**config.mk**
```make
export PLATFORM = ihp-sg13g2
export DESIGN_NAME = adc_responder
export DESIGN_NICKNAME = d
export VERILOG_FILES = /design/src/rtl/adc_responder.sv
export SDC_FILE = /design/constraint.sdc
export NUM_CORES = 1
export LEC_CHECK = 0
export ABC_AREA = 1
export BUFFER_PORTS_ARGS = -buffer_cell sg13g2_buf_2
export CORE_MARGIN = 35
export CORE_UTILIZATION = 30
export CTS_CLUSTER_SIZE = 5
export DETAILED_ROUTE_END_ITERATION = 6
export HOLD_SLACK_MARGIN = 0.02
export SLEW_MARGIN = 20
export SYNTH_ARGS = -nofsm -noshare
export SYNTH_HDL_FRONTEND = slang
export SYNTH_SLANG_ARGS = --single-unit
```
**constraint.sdc**
```tcl
create_clock -name clk -period 1.2 [get_ports clk]
set_clock_uncertainty 0.2 [all_clocks]
set_input_delay 0 -clock clk [delete_from_list [all_inputs] [get_ports clk]]
set_output_delay 0 -clock clk [all_outputs]
set_load 0.01 [all_outputs]
```
**src/rtl/adc_responder.sv**
```systemverilog
// adc_responder
//   Emulates a 12-bit serial ADC on the SPI-style pins of the acquisition
//   front end. cs/sclk/din are oversampled in the clk domain; a latched
//   sample is shifted out MSB first on dout and the first 6 din bits of each
//   frame are decoded into configuration outputs.
//
//   Optional feature macro: ADC_RESP_CHSEL_EN
//     defined   : sample comes from channel cfg_addr of the last valid frame,
//                 and cfg_sleep=1 forces returned data to zero.
//     undefined : sample_data[11:0] is always sent; cfg_addr/cfg_sleep are
//                 reported only.
//
// Ports
//   clk, rst        responder clock (>= 8x sclk), synchronous active-high reset
//   cs, sclk, din   asynchronous initiator pins (cs active-low, sclk idles low)
//   sample_data     four samples, channel n at [12n+11:12n]
//   dout            serial sample bit, 0 outside a frame
//   busy            frame in progress
//   cfg_valid       1-cycle pulse: frame with >= 6 config bits completed
//   cfg_single, cfg_odd, cfg_addr[1:0], cfg_unipolar, cfg_sleep
//                   config bits 0, 1, {2,3}, 4, 5 of the last valid frame
//   frame_err       1-cycle pulse: frame ended with fewer than 12 sclk rises
module adc_responder #(
    parameter int DATA_BITS   = 12,
    parameter int CFG_BITS    = 6,
    parameter int SYNC_STAGES = 2
) (
    input  logic                   clk,
    input  logic                   rst,
    input  logic                   cs,
    input  logic                   sclk,
    input  logic                   din,
    input  logic [4*DATA_BITS-1:0] sample_data,
    output logic                   dout,
    output logic                   busy,
    output logic                   cfg_valid,
    output logic                   cfg_single,
    output logic                   cfg_odd,
    output logic [1:0]             cfg_addr,
    output logic                   cfg_unipolar,
    output logic                   cfg_sleep,
    output logic                   frame_err
);

    typedef enum logic [1:0] {IDLE, SHIFT, DONE} state_t;

    localparam logic [4:0] CFG_K  = 5'(CFG_BITS);
    localparam logic [4:0] DATA_K = 5'(DATA_BITS);

    // Synchronizers plus one edge-detect flop per pin that needs edges.
    logic [SYNC_STAGES-1:0] cs_sync_q, cs_sync_d;
    logic [SYNC_STAGES-1:0] sclk_sync_q, sclk_sync_d;
    logic [SYNC_STAGES-1:0] din_sync_q, din_sync_d;
    logic                   cs_prev_q, sclk_prev_q;

    state_t                 state_q, state_d;
    logic [DATA_BITS-1:0]   shreg_q, shreg_d;
    logic [4:0]             k_q, k_d;
    logic [CFG_BITS-1:0]    cfg_cap_q, cfg_cap_d;
    logic [CFG_BITS-1:0]    cfg_out_q, cfg_out_d;
    logic                   cfg_valid_q, cfg_valid_d;
    logic                   frame_err_q, frame_err_d;

    logic                   cs_s, sclk_s, din_s;
    logic                   cs_fall, cs_rise, sclk_rise, sclk_fall;
    logic [DATA_BITS-1:0]   load_val;

    assign cs_s      = cs_sync_q[SYNC_STAGES-1];
    assign sclk_s    = sclk_sync_q[SYNC_STAGES-1];
    assign din_s     = din_sync_q[SYNC_STAGES-1];
    assign cs_fall   = cs_prev_q & ~cs_s;
    assign cs_rise   = ~cs_prev_q & cs_s;
    assign sclk_rise = ~sclk_prev_q & sclk_s;
    assign sclk_fall = sclk_prev_q & ~sclk_s;

    always_comb begin
        cs_sync_d   = {cs_sync_q[SYNC_STAGES-2:0], cs};
        sclk_sync_d = {sclk_sync_q[SYNC_STAGES-2:0], sclk};
        din_sync_d  = {din_sync_q[SYNC_STAGES-2:0], din};
    end

    // Sample chosen at the cs-fall cycle.
`ifdef ADC_RESP_CHSEL_EN
    always_comb begin
        load_val = '0;
        if (!cfg_sleep) begin
            for (int c = 0; c < 4; c++) begin
                if (cfg_addr == 2'(c)) begin
                    load_val = sample_data[c*DATA_BITS +: DATA_BITS];
                end
            end
        end
    end
`else
    logic unused_upper;
    assign unused_upper = ^sample_data[4*DATA_BITS-1:DATA_BITS];
    always_comb begin
        load_val = sample_data[DATA_BITS-1:0];
    end
`endif

    always_comb begin
        state_d     = state_q;
        shreg_d     = shreg_q;
        k_d         = k_q;
        cfg_cap_d   = cfg_cap_q;
        cfg_out_d   = cfg_out_q;
        cfg_valid_d = 1'b0;
        frame_err_d = 1'b0;
        case (state_q)
            IDLE: begin
                // sclk activity while cs is high never reaches this state's logic.
                if (cs_fall) begin
                    state_d   = SHIFT;
                    shreg_d   = load_val;
                    k_d       = '0;
                    cfg_cap_d = '0;
                end
            end
            SHIFT: begin
                if (sclk_rise) begin
                    if (k_q != 5'd31) begin
                        k_d = k_q + 5'd1;
                    end
                    // Rise number k_q+1 carries config bit k_q.
                    for (int i = 0; i < CFG_BITS; i++) begin
                        if (k_q == 5'(i)) begin
                            cfg_cap_d[i] = din_s;
                        end
                    end
                end
                if (sclk_fall) begin
                    shreg_d = {shreg_q[DATA_BITS-2:0], 1'b0};
                end
                if (cs_rise) begin
                    state_d = DONE;
                end
            end
            DONE: begin
                state_d = IDLE;
                if (k_q >= CFG_K) begin
                    cfg_out_d   = cfg_cap_q;
                    cfg_valid_d = 1'b1;
                end
                if (k_q < DATA_K) begin
                    frame_err_d = 1'b1;
                end
            end
            default: state_d = IDLE;
        endcase
    end

    always_ff @(posedge clk) begin
        if (rst) begin
            // cs chain resets to "selected" so a pin already low during
            // reset is not mistaken for a fresh fall once reset releases.
            cs_sync_q   <= '0;
            cs_prev_q   <= 1'b0;
            sclk_sync_q <= '0;
            sclk_prev_q <= 1'b0;
            din_sync_q  <= '0;
            state_q     <= IDLE;
            shreg_q     <= '0;
            k_q         <= '0;
            cfg_cap_q   <= '0;
            cfg_out_q   <= '0;
            cfg_valid_q <= 1'b0;
            frame_err_q <= 1'b0;
        end else begin
            cs_sync_q   <= cs_sync_d;
            cs_prev_q   <= cs_s;
            sclk_sync_q <= sclk_sync_d;
            sclk_prev_q <= sclk_s;
            din_sync_q  <= din_sync_d;
            state_q     <= state_d;
            shreg_q     <= shreg_d;
            k_q         <= k_d;
            cfg_cap_q   <= cfg_cap_d;
            cfg_out_q   <= cfg_out_d;
            cfg_valid_q <= cfg_valid_d;
            frame_err_q <= frame_err_d;
        end
    end

    assign busy         = (state_q == SHIFT);
    assign dout         = (state_q == SHIFT) & shreg_q[DATA_BITS-1];
    assign cfg_valid    = cfg_valid_q;
    assign frame_err    = frame_err_q;
    assign cfg_single   = cfg_out_q[0];
    assign cfg_odd      = cfg_out_q[1];
    assign cfg_addr     = {cfg_out_q[2], cfg_out_q[3]};
    assign cfg_unipolar = cfg_out_q[4];
    assign cfg_sleep    = cfg_out_q[5];

endmodule

```
==> impl.org, run 1 <==
** Global route
- Entering global routing, the biggest net connects 9 pins.
- Across every metal layer, demand over resource in global routing totals 0.0275.
- Remaining Overflow, GRT :: 0
- Initial antenna violation count :: 0
- The first global-routing pass estimated 10.4 mm of wire.
- The number of global-route vias before repair is 1695.

** Setup path
- By startpoint and endpoint, the worst setup path is classified as input port to flip-flop.
- The setup check on the worst reg-to-reg path leaves a slack of 0.07 ns.
- The worst register-to-register path begins at state_q[0].
- At the worst endpoint, the required time is ~1.1 ns.
- Worst setup SP type :: input port
- Along the worst path, the maximum fanout reaches 7.
- The worst register-to-register path has a depth of 8.
- Critical path data arrival time :: 1.06 ns
- The worst register-to-register path ends at shreg_q[1].
- The worst setup path is captured at a flip-flop.

** Synthesis
- The share of the Yosys chip area taken by registers is 0.540.
- Proportion of netlist area held by the largest area contributor :: 0.540
- Flip-flop and latch count after synthesis :: 41
- The netlist uses 19 different library cells.
- The mapped netlist covers 3720 µm².
- Post-synth top area cell :: sg13g2_dfrbpq_1
- By area the synthesized netlist is led by sg13g2_dfrbpq_1 (54%), sg13g2_nand2_1 (8.6%), sg13g2_nor2b_1 (8.0%).
- Mapped Cells :: 244
- Post-synthesis average cell area :: 15.3 µm²
- For this run, the number of Yosys warnings is 1.

** Final layout
- Multi-input logic area :: between 1000 and 1500 µm²
- Highest-count cells in the layout ignoring fill and taps :: sg13g2_nand2_1 (44), sg13g2_tiehi (41), sg13g2_dfrbpq_1 (40)
- Proportion of layout cells with a drive suffix above 1 :: 0.161
- Number of nets at the end of the flow :: 409
- The library cell used most frequently in the layout, excluding fill and tap cells, is sg13g2_nand2_1.
- Registers take 2010 µm².
- Compared with the post-synthesis result, the final layout area differs by 30.0%.
- Number of filler instances in the final layout :: 758
- Final Instance Count excl. Fillers :: roughly 360
- End-of-flow core utilization :: 0.412
- Diodes inserted :: 0

** Detailed routing
- Detailed routing inserted a total of roughly 1700 vias.
- Wire length on Metal2 :: 3.69 mm
- Wire segments on Metal3 add up to 2.78 mm in the final route.
- After detailed routing, the average wire length per cell comes to 18.2 µm.
- Per-cell via count in the routed design :: between 4 and 5
- Summed over all nets, wire length on Metal4 after detailed routing comes to between 90 and 100 µm.
- Number of DRC markers after the initial detailed-route iteration :: 46
- After detailed routing, the number of remaining DRC violations is 0.
- For this block, the routed nets add up to 6.56 mm of wire.
- Detailed-router iteration count before antenna repair :: 5
- Antenna-violating nets left :: 0

** Placed design
- Number of buffers inserted by port buffering :: 26
- Summed over all nets, the half-perimeter wirelength after detailed placement is 4.84 mm.
- Post-Place Cells :: 321
- Routability-driven placement finished with a final weighted congestion of 0.493.

** Power and ir drop
- Net Sw Power :: 420 µW
- Clock share of power :: 0.231
- The share of total power dissipated in combinational logic is 0.066.
- P per Cell Area :: between 500 and 600 nW/µm²
- Leakage :: 0.449 µW
- Total power :: 2700 µW
- Internal power :: around 2300 µW
- Worst-case vdd ir drop :: 0.0172 V
- Switching Share :: 0.156
- Share of power burned in registers :: 0.703

** Hold path
- Hold path endpoint :: din_sync_q[1]
- Worst Hold Path Cells :: 1
- HP Class :: flip-flop to flip-flop
- The worst hold path begins at din_sync_q[0].

** Clocking
- Clk Latency, worst-skew pair :: 0.23 ns
- Clock transition at the registers of the reported paths :: 0.05 ns
- In this run the deepest clock path goes through 2 buffers.
- For this design, the sink count on the clock tree is 41.
- TritonCTS built the clock tree.
- The number of clock buffers added by TritonCTS is 9.
- CTS built an H-tree with a depth of 3.
- CTS placed an instance of sg13g2_buf_4 at the clock tree root.

** STA
- Fraction of the cycle the final worst path needs :: 0.958
- Achievable clock frequency :: 0.870 GHz
- Minimum clock period after layout :: ~1.1 ns
- Hold Violations, Final :: 0
- In this run the tightest slew margin relative to its limit is 0.938.
- Setup violations remaining at the end of the flow were counted as 0.
- Total count of max-transition violations in the final report :: 0
- For the pin with the worst max-slew slack, the measured transition is 0.155 ns.
- Setup repair after global routing could not meet its margin everywhere.
- Number of max-fanout violations in the final report :: 0

** Die
- In this run the horizontal extent of the chip is 181 µm.
- The floorplan step defined a die boundary enclosing 32900 µm².
- Floorplan die height :: 181 µm
- Io pins :: 63
- The floorplan step defined a core boundary enclosing 11700 µm².
- Effective utilization at floorplan :: 0.317
- Number of rows created at floorplan :: 28
- Well-tap cell count :: 0

** Run
- Number of maximum-capacitance constraint violations :: 0

** Status
- The run finished with clean final reports.
## flip-flops by register name (all words and copies together) (netlist names)
signal / cells
state_q: 2
cfg_cap_q: 6
shreg_q: 12
cfg_out_q: 6
cs_sync_q: 2
k_q: 5
cfg_valid: 1
frame_err: 1
sclk_prev_q: 1
din_sync_q: 2
cs_prev_q: 1
sclk_sync_q: 2
## cell usage after synthesis
cell,number
sg13g2_a21oi_1,25
sg13g2_a22oi_1,1
sg13g2_and4_1,1
sg13g2_buf_1,4
sg13g2_buf_2,4
sg13g2_buf_8,3
sg13g2_dfrbpq_1,41
sg13g2_inv_1,16
sg13g2_inv_2,1
sg13g2_nand2_1,44
sg13g2_nand2_2,5
sg13g2_nand2b_1,5
sg13g2_nand3_1,11
sg13g2_nor2_1,24
sg13g2_nor2_2,2
sg13g2_nor2b_1,33
sg13g2_nor3_1,5
sg13g2_o21ai_1,18
sg13g2_tiehi,1
## worst max path at each step
stage	cells past startpoint	startpoint	slack (ns)	to
2_1_floorplan	7	state_q[0]	0.15	k_q[3]
3_3_place_gp	7	state_q[0]	0.08	shreg_q[8]
3_5_place_dp	7	state_q[0]	0.04	shreg_q[6]
4_1_cts	7	state_q[0]	0.02	shreg_q[6]
5_1_grt	7	state_q[0]	-0.02	shreg_q[6]
6_report	5	rst	0.05	cs_sync_q[0]
## critical path, stage by stage
cell                  delay [ns]
sg13g2_dlygate4sd3_1        0.36
sg13g2_buf_2                0.12
sg13g2_buf_1                0.14
sg13g2_nor2b_1              0.07
sg13g2_dlygate4sd3_1        0.37
## metrics by stage
| stage | TNS, ns | instance area (µm²) | setup slack [ns] | hold WS [ns] |
|---|---|---|---|---|
| final | 0 | 4840 | 0.0507 | 0.0572 |
| after global routing | -0.0731 | 4840 | -0.0222 | 0.0713 |
| after CTS | 0 | 4780 | 0.0236 | 0.0586 |
| after detailed placement | 0 | 4300 | 0.0352 | -0.0458 |
| after global placement | 0 | 4300 | 0.0823 | -0.0448 |
| after floorplan | 0 | 4010 | 0.151 | -0.141 |
## what timing repair did
item / 4_1_cts / 5_1_grt
hold buffers: 19 / 0
endpoints found under the hold margin: 30 / 0
gates resized for setup: 0 / 10
endpoints found under the setup margin: 0 / 20
setup buffers: 0 / 5
## metal layers
metal,vias to the layer above,part of all wire,GRT usage
Metal5,-,0,0
Metal1,1001,-,-
Metal4,0,0.015,0
Metal3,17,0.42,0.0444
Metal2,666,0.56,0.0680
## area by class of cell
class                           instances  share of cell area
Clock buffer                            9              0.0270
Clock inverter                          7             0.00787
Inverter                               17              0.0195
Multi-Input combinational cell        174               0.305
Sequential cell                        41               0.415
Tie cell                               41              0.0615
Timing Repair Buffer                   72               0.164
## power groups by stage
stage / logic, µW / clock network (µW) / registers [µW]
after floorplan: 98.6 / 0 / 1920
after global placement: 133 / 0 / 1920
after detailed placement: 135 / 0 / 1920
after CTS: 173 / 648 / 1900
after global routing: 197 / 701 / 1900
final: 178 / 624 / 1900
## logic make-up after synthesis
kind of cell,share of synthesized area
flops,0.540
other cells,0.00195
buf+inv,0.0619
simple gates,0.289
compound gates,0.108
Power figures use the tool's default switching activity.
==> inputs of run 2 (changes only) <==
Settings changed: CORE_ASPECT_RATIO set to 0.9, SKIP_CTS_REPAIR_TIMING set to 1.
==> impl.org, run 2 (same netlist as run 1, synthesis figures left out) <==
** Die
- Floorplan die height :: 176 µm (was 181 µm)
- Die area :: 32900 µm² (about the same)
- The initial cell density of the core is 0.311 (was 0.317).
- Io pins :: 63 (unchanged)
- Number of rows created at floorplan :: 27 (was 28)
- Well-tap cell count :: 0 (unchanged)
- Die width :: 187 µm (was 181 µm)
- Core region area :: 12000 µm² (was 11700 µm²)

** Setup path
- The endpoint type of the worst setup path is a flip-flop (unchanged).
- The required time at the worst-slack endpoint is 1.10 ns (was 1.11 ns).
- Reg2Reg Setup Slack :: 0.06 ns (was 0.07 ns)
- The path type of the worst setup path was flip-flop to flip-flop (was input port to flip-flop).
- Crit Path Max Fanout :: 8 (was 7)
- Worst setup SP type :: flip-flop (was input port)
- The cell count of the worst reg-to-reg path is 7 (was 8).
- Reg-to-Reg End :: shreg_q[0] (was shreg_q[1])
- Critical path data arrival time :: 1.04 ns (was 1.06 ns)
- The worst reg2reg path startpoint is state_q[1] (was state_q[0]).

** STA
- Fraction of the cycle the final worst path needs :: 0.953 (was 0.958)
- Total count of max-transition violations in the final report :: 0 (unchanged)
- The worst slew margin relative to its limit came to 0.940 (was 0.938).
- Tightest Pin Transition :: 0.152 ns (was 0.155 ns)
- The maximum achievable frequency came to 0.875 GHz (was 0.870 GHz).
- The shortest period the worst path allows is 1.14 ns (was 1.15 ns).
- Number of max-fanout violations in the final report :: 0 (unchanged)
- Final setup viols :: 0 (unchanged)
- Hold Violations, Final :: 0 (unchanged)
- The setup slack after layout is 0.0569 ns (was 0.0507 ns).

** Placed design
- Worst setup timing slack at the placement stage :: 0.0295 ns (was 0.0352 ns)
- The total instance count after detailed placement is 320 (was 321).
- HPWL Detailed :: 4.82 mm (was 4.84 mm)
- Weighted congestion reported at the end of routability-driven placement :: 0.471 (was 0.493)
- The number of port buffers was 26 (unchanged).

** Detailed routing
- Antenna-violating nets left :: 0 (unchanged)
- Metal3 wire length :: 2.44 mm (was 2.78 mm)
- Wire length on Metal2 :: 3.93 mm (was 3.69 mm)
- Metal4 wire length :: 102 µm (was 97 µm)
- Via count :: 1738 (was 1684)
- Per-cell via count in the routed design :: 4.77 (was 4.66)
- Detailed-route wire length :: 6.47 mm (was 6.56 mm)
- The routed wirelength normalized by instance count is 17.8 µm (was 18.2 µm).
- Residual DRC :: 0 (unchanged)
- Number of DRC markers after the initial detailed-route iteration :: 119 (was 46)
- Detailed-router iteration count before antenna repair :: 4 (was 5)

** Final layout
- Most flop-heavy register :: shreg_q (unchanged)
- The number of nets at the end of the flow came to 412 (was 409).
- The core utilization of the finished layout came to 0.407 (was 0.412).
- Flip-flop count of the largest register after layout :: 12 (unchanged)
- The layout overhead on the synthesized area is 30.8% (was 30.0%).
- The final standard cell count with taps included and fillers excluded is 364 (was 361).
- Leading cell type in the layout, fill and taps excluded :: sg13g2_nand2_1 (unchanged)
- The diode insertion count for antenna repair was 0 (unchanged).
- The share of post-route cells with drive strength above 1 was 0.154 (was 0.161).
- Leading registers by flop count :: shreg_q x12, cfg_cap_q x6, cfg_out_q x6 (unchanged)
- Highest-count cells in the layout ignoring fill and taps: sg13g2_nand2_1 (43), sg13g2_tiehi (41), sg13g2_dfrbpq_1 (39) (was sg13g2_nand2_1 (44), sg13g2_tiehi (41), sg13g2_dfrbpq_1 (40)).

** Hold path
- HP Class :: flip-flop to flip-flop (unchanged)
- Worst hold start :: din_sync_q[0] (unchanged)
- Worst Hold Path Cells :: 1 (unchanged)
- Hold path endpoint :: din_sync_q[1] (unchanged)

** Global route
- The pin count of the biggest net entering global routing came to 9 (unchanged).
- The number of global-route vias before repair came to 1635 (was 1695).
- Initial antenna violation count :: 0 (unchanged)
- The wire length of the first global-routing pass was 9.74 mm (was 10.4 mm).
- The total global routing track utilization is 0.0261 (was 0.0275).
- Remaining Overflow, GRT :: 0 (unchanged)

** Status
- Run status :: finished, final reports clean (unchanged)

** Clocking
- The clock root buffer is sg13g2_buf_4 (unchanged).
- Clock tree sinks :: 41 (unchanged)
- Maximum count of clock buffers along a single path :: 2 (unchanged)
- The number of H-tree levels is 3 (unchanged).
- Clk Latency, worst-skew pair :: 0.24 ns (was 0.23 ns)
- The number of buffers created by CTS is 9 (unchanged).
- The clock edge transition at the registers on the reported setup and hold paths came to 0.05 ns (about the same).
- The clock tree from TritonCTS is done (unchanged).

** Power and ir drop
- Total power :: 2690 µW (was 2700 µW)
- Leakage :: 0.461 µW (was 0.449 µW)
- P per Cell Area :: 553 nW/µm² (was 558 nW/µm²)
- The part of the power in registers was 0.705 (was 0.703).
- The internal power consumption came to 2280 µW (about the same).
- Switching Share :: 0.154 (was 0.156)
- The relative contribution of combinational cells to total power was 0.066 (about the same).
- The switching power of the nets came to 414 µW (was 420 µW).
- The peak supply drop came to 0.00819 V (was 0.0172 V).
- The clock network power share is 0.229 (was 0.231).

** Run
- Number of maximum-capacitance constraint violations :: 0 (unchanged)
run 2: cell count changes in the layout (fill, tap and decap cells not counted):
cell,before,now
sg13g2_dfrbpq_2,1,2
sg13g2_dfrbpq_1,40,39
sg13g2_buf_1,13,20
sg13g2_nand2_2,5,6
sg13g2_buf_8,1,2
sg13g2_nand2_1,44,43
sg13g2_buf_4,11,10
sg13g2_buf_2,37,33
run 2: how the worst max path moves through the flow:
stage | slack, ns | endpoint | depth (start not counted) | from
after floorplan | 0.15 | k_q[3] | 7 | state_q[0]
after global placement | 0.04 | cfg_cap_q[3] | 7 | state_q[0]
after detailed placement | 0.03 | cfg_cap_q[3] | 7 | state_q[0]
after CTS | 0.007 | cfg_cap_q[3] | 7 | state_q[0]
after global routing | -0.03 | shreg_q[0] | 7 | state_q[1]
final | 0.06 | shreg_q[0] | 7 | state_q[1]
run 2: cell type report:
type | instances | area (µm²)
Clock buffer | 9 | 131
Clock inverter | 7 | 38.1
Fill cell | 770 | 7090
Inverter | 17 | 94.3
Multi-Input combinational cell | 174 | 1480
Sequential cell | 41 | 2010
Tie cell | 41 | 298
Timing Repair Buffer | 75 | 816
run 2: critical path, stage by stage (launching register included):
cell             delay [ns]
sg13g2_dfrbpq_1        0.20
sg13g2_nor2_1          0.09
sg13g2_nand2_2         0.08
sg13g2_buf_1           0.09
sg13g2_nand2_2         0.09
sg13g2_buf_1           0.10
sg13g2_nor2_1          0.04
sg13g2_nor3_1          0.12
run 2: power groups by stage:
stage / Combinational (µW) / Clock (µW) / Sequential [µW]
finish: 178 / 618 / 1900
global route: 199 / 699 / 1900
CTS: 134 / 647 / 1900
detailed placement: 134 / 0 / 1920
global placement: 132 / 0 / 1920
floorplan: 98.6 / 0 / 1920
run 2: routing by layer:
| metal | up-vias | part of all wire | track usage |
|---|---|---|---|
| Metal5 | - | 0 | 0 |
| Metal4 | 0 | 0.016 | 0 |
| Metal3 | 22 | 0.38 | 0.0367 |
| Metal2 | 708 | 0.61 | 0.0718 |
| Metal1 | 1008 | - | - |
run 2: through the flow:
| step | hold slack [ns] | TNS (ns) | cell area (µm²) |
|---|---|---|---|
| floorplan | -0.141 | 0 | 4010 |
| global placement | -0.0459 | 0 | 4290 |
| detailed placement | -0.0457 | 0 | 4290 |
| CTS | -0.299 | 0 | 4460 |
| global route | 0.0712 | -0.0348 | 4870 |
| finish | 0.0605 | 0 | 4870 |
==> inputs of run 3 (changes only) <==
Settings changed: CORE_MARGIN 35 to not set, CTS_CLUSTER_DIAMETER set to 30, GPL_TIMING_DRIVEN set to 0.
==> impl.org, run 3 (same netlist as run 1, synthesis figures left out) <==
** Status
- Run status :: finished, violations left (was finished, final reports clean)
- Violations in the final reports :: negative setup slack

** Global route
- Initial antenna violation count :: 0 (unchanged)
- The highest-utilization routing layer at the global route stage is Metal2 (unchanged).
- The number of global-route vias before repair was 1717 (was 1635).
- The total global routing track utilization was 0.0410 (was 0.0261).
- The global routing Metal4 resource utilization is 0 (unchanged).
- Wire length of the first global-routing pass :: 9.84 mm (was 9.74 mm)
- The global route total overflow was 0 (unchanged).
- The global-route Metal3 utilization came to 0.0625 (was 0.0367).
- Routing usage on Metal2 :: 0.108 (was 0.0718)
- Largest net degree at the start of global routing :: 9 (unchanged)

** STA
- The number of slew-limit violations in the final report came to 0 (unchanged).
- Setup repair after global routing could not meet its margin everywhere.
- The shortest period the worst path allows came to 1.22 ns (was 1.14 ns).
- Worst-case setup margin in the final layout :: -0.0195 ns (was 0.0569 ns)
- Final setup viols :: 5 (was 0)
- Number of max-fanout violations in the final report :: 0 (unchanged)
- Fraction of the cycle the final worst path needs :: 1.02 (was 0.953)
- The final-layout setup total negative slack is -0.0465 ns (was 0 ns).
- The transition time of the tightest slew-check pin is 0.187 ns (was 0.152 ns).
- Achievable clock frequency :: 0.820 GHz (was 0.875 GHz)
- The final number of hold-violating endpoints is 0 (unchanged).
- The worst slew margin relative to its limit was 0.925 (was 0.940).
- Tightest hold margin :: 0.0601 ns (was 0.0605 ns)

** Power and ir drop
- P per Cell Area :: 521 nW/µm² (was 553 nW/µm²)
- The internal power consumption came to 2300 µW (was 2280 µW).
- The part of the power in registers is 0.697 (was 0.705).
- Total power :: 2720 µW (was 2690 µW)
- Switching Share :: 0.155 (was 0.154)
- The switching power of the nets is 423 µW (was 414 µW).
- The leakage power figure came to 0.452 µW (was 0.461 µW).
- Clock share of power :: 0.224 (was 0.229)
- Fraction of power consumed by combinational cells :: 0.078 (was 0.066)
- The peak supply drop was 0.00796 V (was 0.00819 V).

** Die
- Die area :: 21400 µm² (was 32900 µm²)
- The total I/O pin count is 63 (unchanged).
- Floorplan die height :: 141 µm (was 176 µm)
- The initial cell density of the core came to 0.311 (unchanged).
- Die width :: 152 µm (was 187 µm)
- Well-tap cell count :: 0 (unchanged)
- Number of rows created at floorplan :: 27 (unchanged)
- Core region area :: 12000 µm² (unchanged)

** Hold path
- The worst hold path endpoint is din_sync_q[1] (unchanged).
- Worst hold start :: din_sync_q[0] (unchanged)
- The kind of path behind the tightest hold check was flip-flop to flip-flop (unchanged).
- The depth of the worst hold-timing path was 1 (unchanged).

** Final layout
- The diode insertion count for antenna repair came to 0 (unchanged).
- Leading registers by flop count: shreg_q x12, cfg_cap_q x6, cfg_out_q x6 (unchanged).
- The register bank with the most flops is shreg_q (unchanged).
- Area growth from synthesis to layout :: 40.6% (was 30.8%)
- The number of nets at the end of the flow came to 428 (was 412).
- The share of post-route cells with drive strength above 1 was 0.218 (was 0.154).
- Highest-count cells in the layout ignoring fill and taps: sg13g2_tiehi (41), sg13g2_dfrbpq_1 (36), sg13g2_nand2_1 (35) (was sg13g2_nand2_1 (43), sg13g2_tiehi (41), sg13g2_dfrbpq_1 (39)).
- The most common cell after layout, fill and taps aside is sg13g2_tiehi (was sg13g2_nand2_1).
- Flip-flop count of the largest register after layout :: 12 (unchanged)
- End-of-flow core utilization :: 0.438 (was 0.407)

** Placed design
- The number of port buffers was 26 (unchanged).
- Weighted congestion reported at the end of routability-driven placement :: 0.464 (was 0.471)
- Worst setup timing slack at the placement stage :: -0.187 ns (was 0.0295 ns)
- HPWL Detailed :: 4.66 mm (was 4.82 mm)

** Setup path
- Launching point of the worst reg2reg path :: state_q[0] (was state_q[1])
- The data arrival time of the worst path came to 1.13 ns (was 1.04 ns).
- The worst setup slack for register-to-register paths came to -0.02 ns (was 0.06 ns).
- Worst setup SP type :: flip-flop (unchanged)
- Crit Path Class :: flip-flop to flip-flop (unchanged)
- The endpoint type of the worst setup path is a flip-flop (unchanged).
- Critical Path RT :: 1.11 ns (was 1.10 ns)
- The end of the worst register-to-register path was k_q[1] (was shreg_q[0]).
- The maximum fanout along the worst path was 8 (unchanged).
- R2R cell count :: 9 (was 7)

** Clocking
- Total clock buffers created by CTS :: 9 (unchanged)
- Clock transition at the registers of the reported paths :: 0.04 ns (was 0.05 ns)
- The clock latency at the later pin of the worst-skew pair is 0.23 ns (was 0.24 ns).
- H-tree levels :: 3 (unchanged)
- CTS Root Buffer Type :: sg13g2_buf_4 (unchanged)
- The total clock sinks came to 41 (unchanged).
- Maximum count of clock buffers along a single path :: 2 (unchanged)
- CTS tree :: done (unchanged)

** Detailed routing
- The count of antenna-violating nets left after detailed routing came to 0 (unchanged).
- The total routed wirelength was 6.81 mm (was 6.47 mm).
- Residual DRC :: 0 (unchanged)
- Per-cell via count in the routed design :: 4.83 (was 4.77)
- Number of DRC markers after the initial detailed-route iteration :: 68 (was 119)
- The routed wirelength normalized by instance count was 17.9 µm (was 17.8 µm).
- The vias after detailed routing was 1836 (was 1738).
- The detailed-router iteration count before antenna repair was 4 (unchanged).

** Run
- The number of max-cap violations was 0 (unchanged).
run 3: final cells by class:
type | count | area [µm²]
fillers | 722 | 6720
tie cells | 41 | 298
plain buffers | 11 | 152
repair buffers | 80 | 953
flip-flops and latches | 41 | 2020
clock buffers | 9 | 131
clock inverters | 7 | 38.1
multi-input cells | 174 | 1550
inverters | 17 | 96.2
run 3: routing by layer:
| layer | part of all wire | vias to the layer above | wire length [µm] |
|---|---|---|---|
| Metal5 | 0 | - | 0 |
| Metal4 | 0.0034 | 0 | 23 |
| Metal3 | 0.39 | 8 | 2660 |
| Metal2 | 0.61 | 786 | 4130 |
| Metal1 | - | 1042 | - |
run 3: how the worst max path moves through the flow:
stage / startpoint / to / slack (ns) / cells past startpoint
after floorplan: state_q[0] / k_q[3] / 0.15 / 7
after global placement: state_q[0] / k_q[3] / 0.02 / 7
after detailed placement: state_q[0] / shreg_q[0] / -0.19 / 8
after CTS: state_q[0] / shreg_q[0] / -0.20 / 8
after global routing: state_q[1] / dout / -0.09 / 6
final: state_q[0] / k_q[1] / -0.02 / 9
run 3: worst max-delay path, stage by stage (launching register included):
cell             delay (ns)
sg13g2_dfrbpq_2        0.21
sg13g2_inv_2           0.03
sg13g2_nor2_2          0.09
sg13g2_buf_1           0.10
sg13g2_buf_2           0.08
sg13g2_buf_8           0.08
sg13g2_nand2_2         0.07
sg13g2_nor3_2          0.13
sg13g2_a21oi_2         0.06
sg13g2_nor2_2          0.05
run 3: power groups by stage:
stage                     Clock [µW]  Sequential, µW  Combinational [µW]
after floorplan                    0            1920                98.6
after global placement             0            1920                 133
after detailed placement           0            1920                 141
after CTS                        633            1900                 141
after global routing             692            1900                 235
final                            611            1900                 214
run 3: through the flow:
stage | std cells | cell area (µm²)
2_1_floorplan | 284 | 4010
3_3_place_gp | 310 | 4250
3_5_place_dp | 321 | 4330
4_1_cts | 337 | 4500
5_1_grt | 380 | 5230
6_report | 380 | 5230
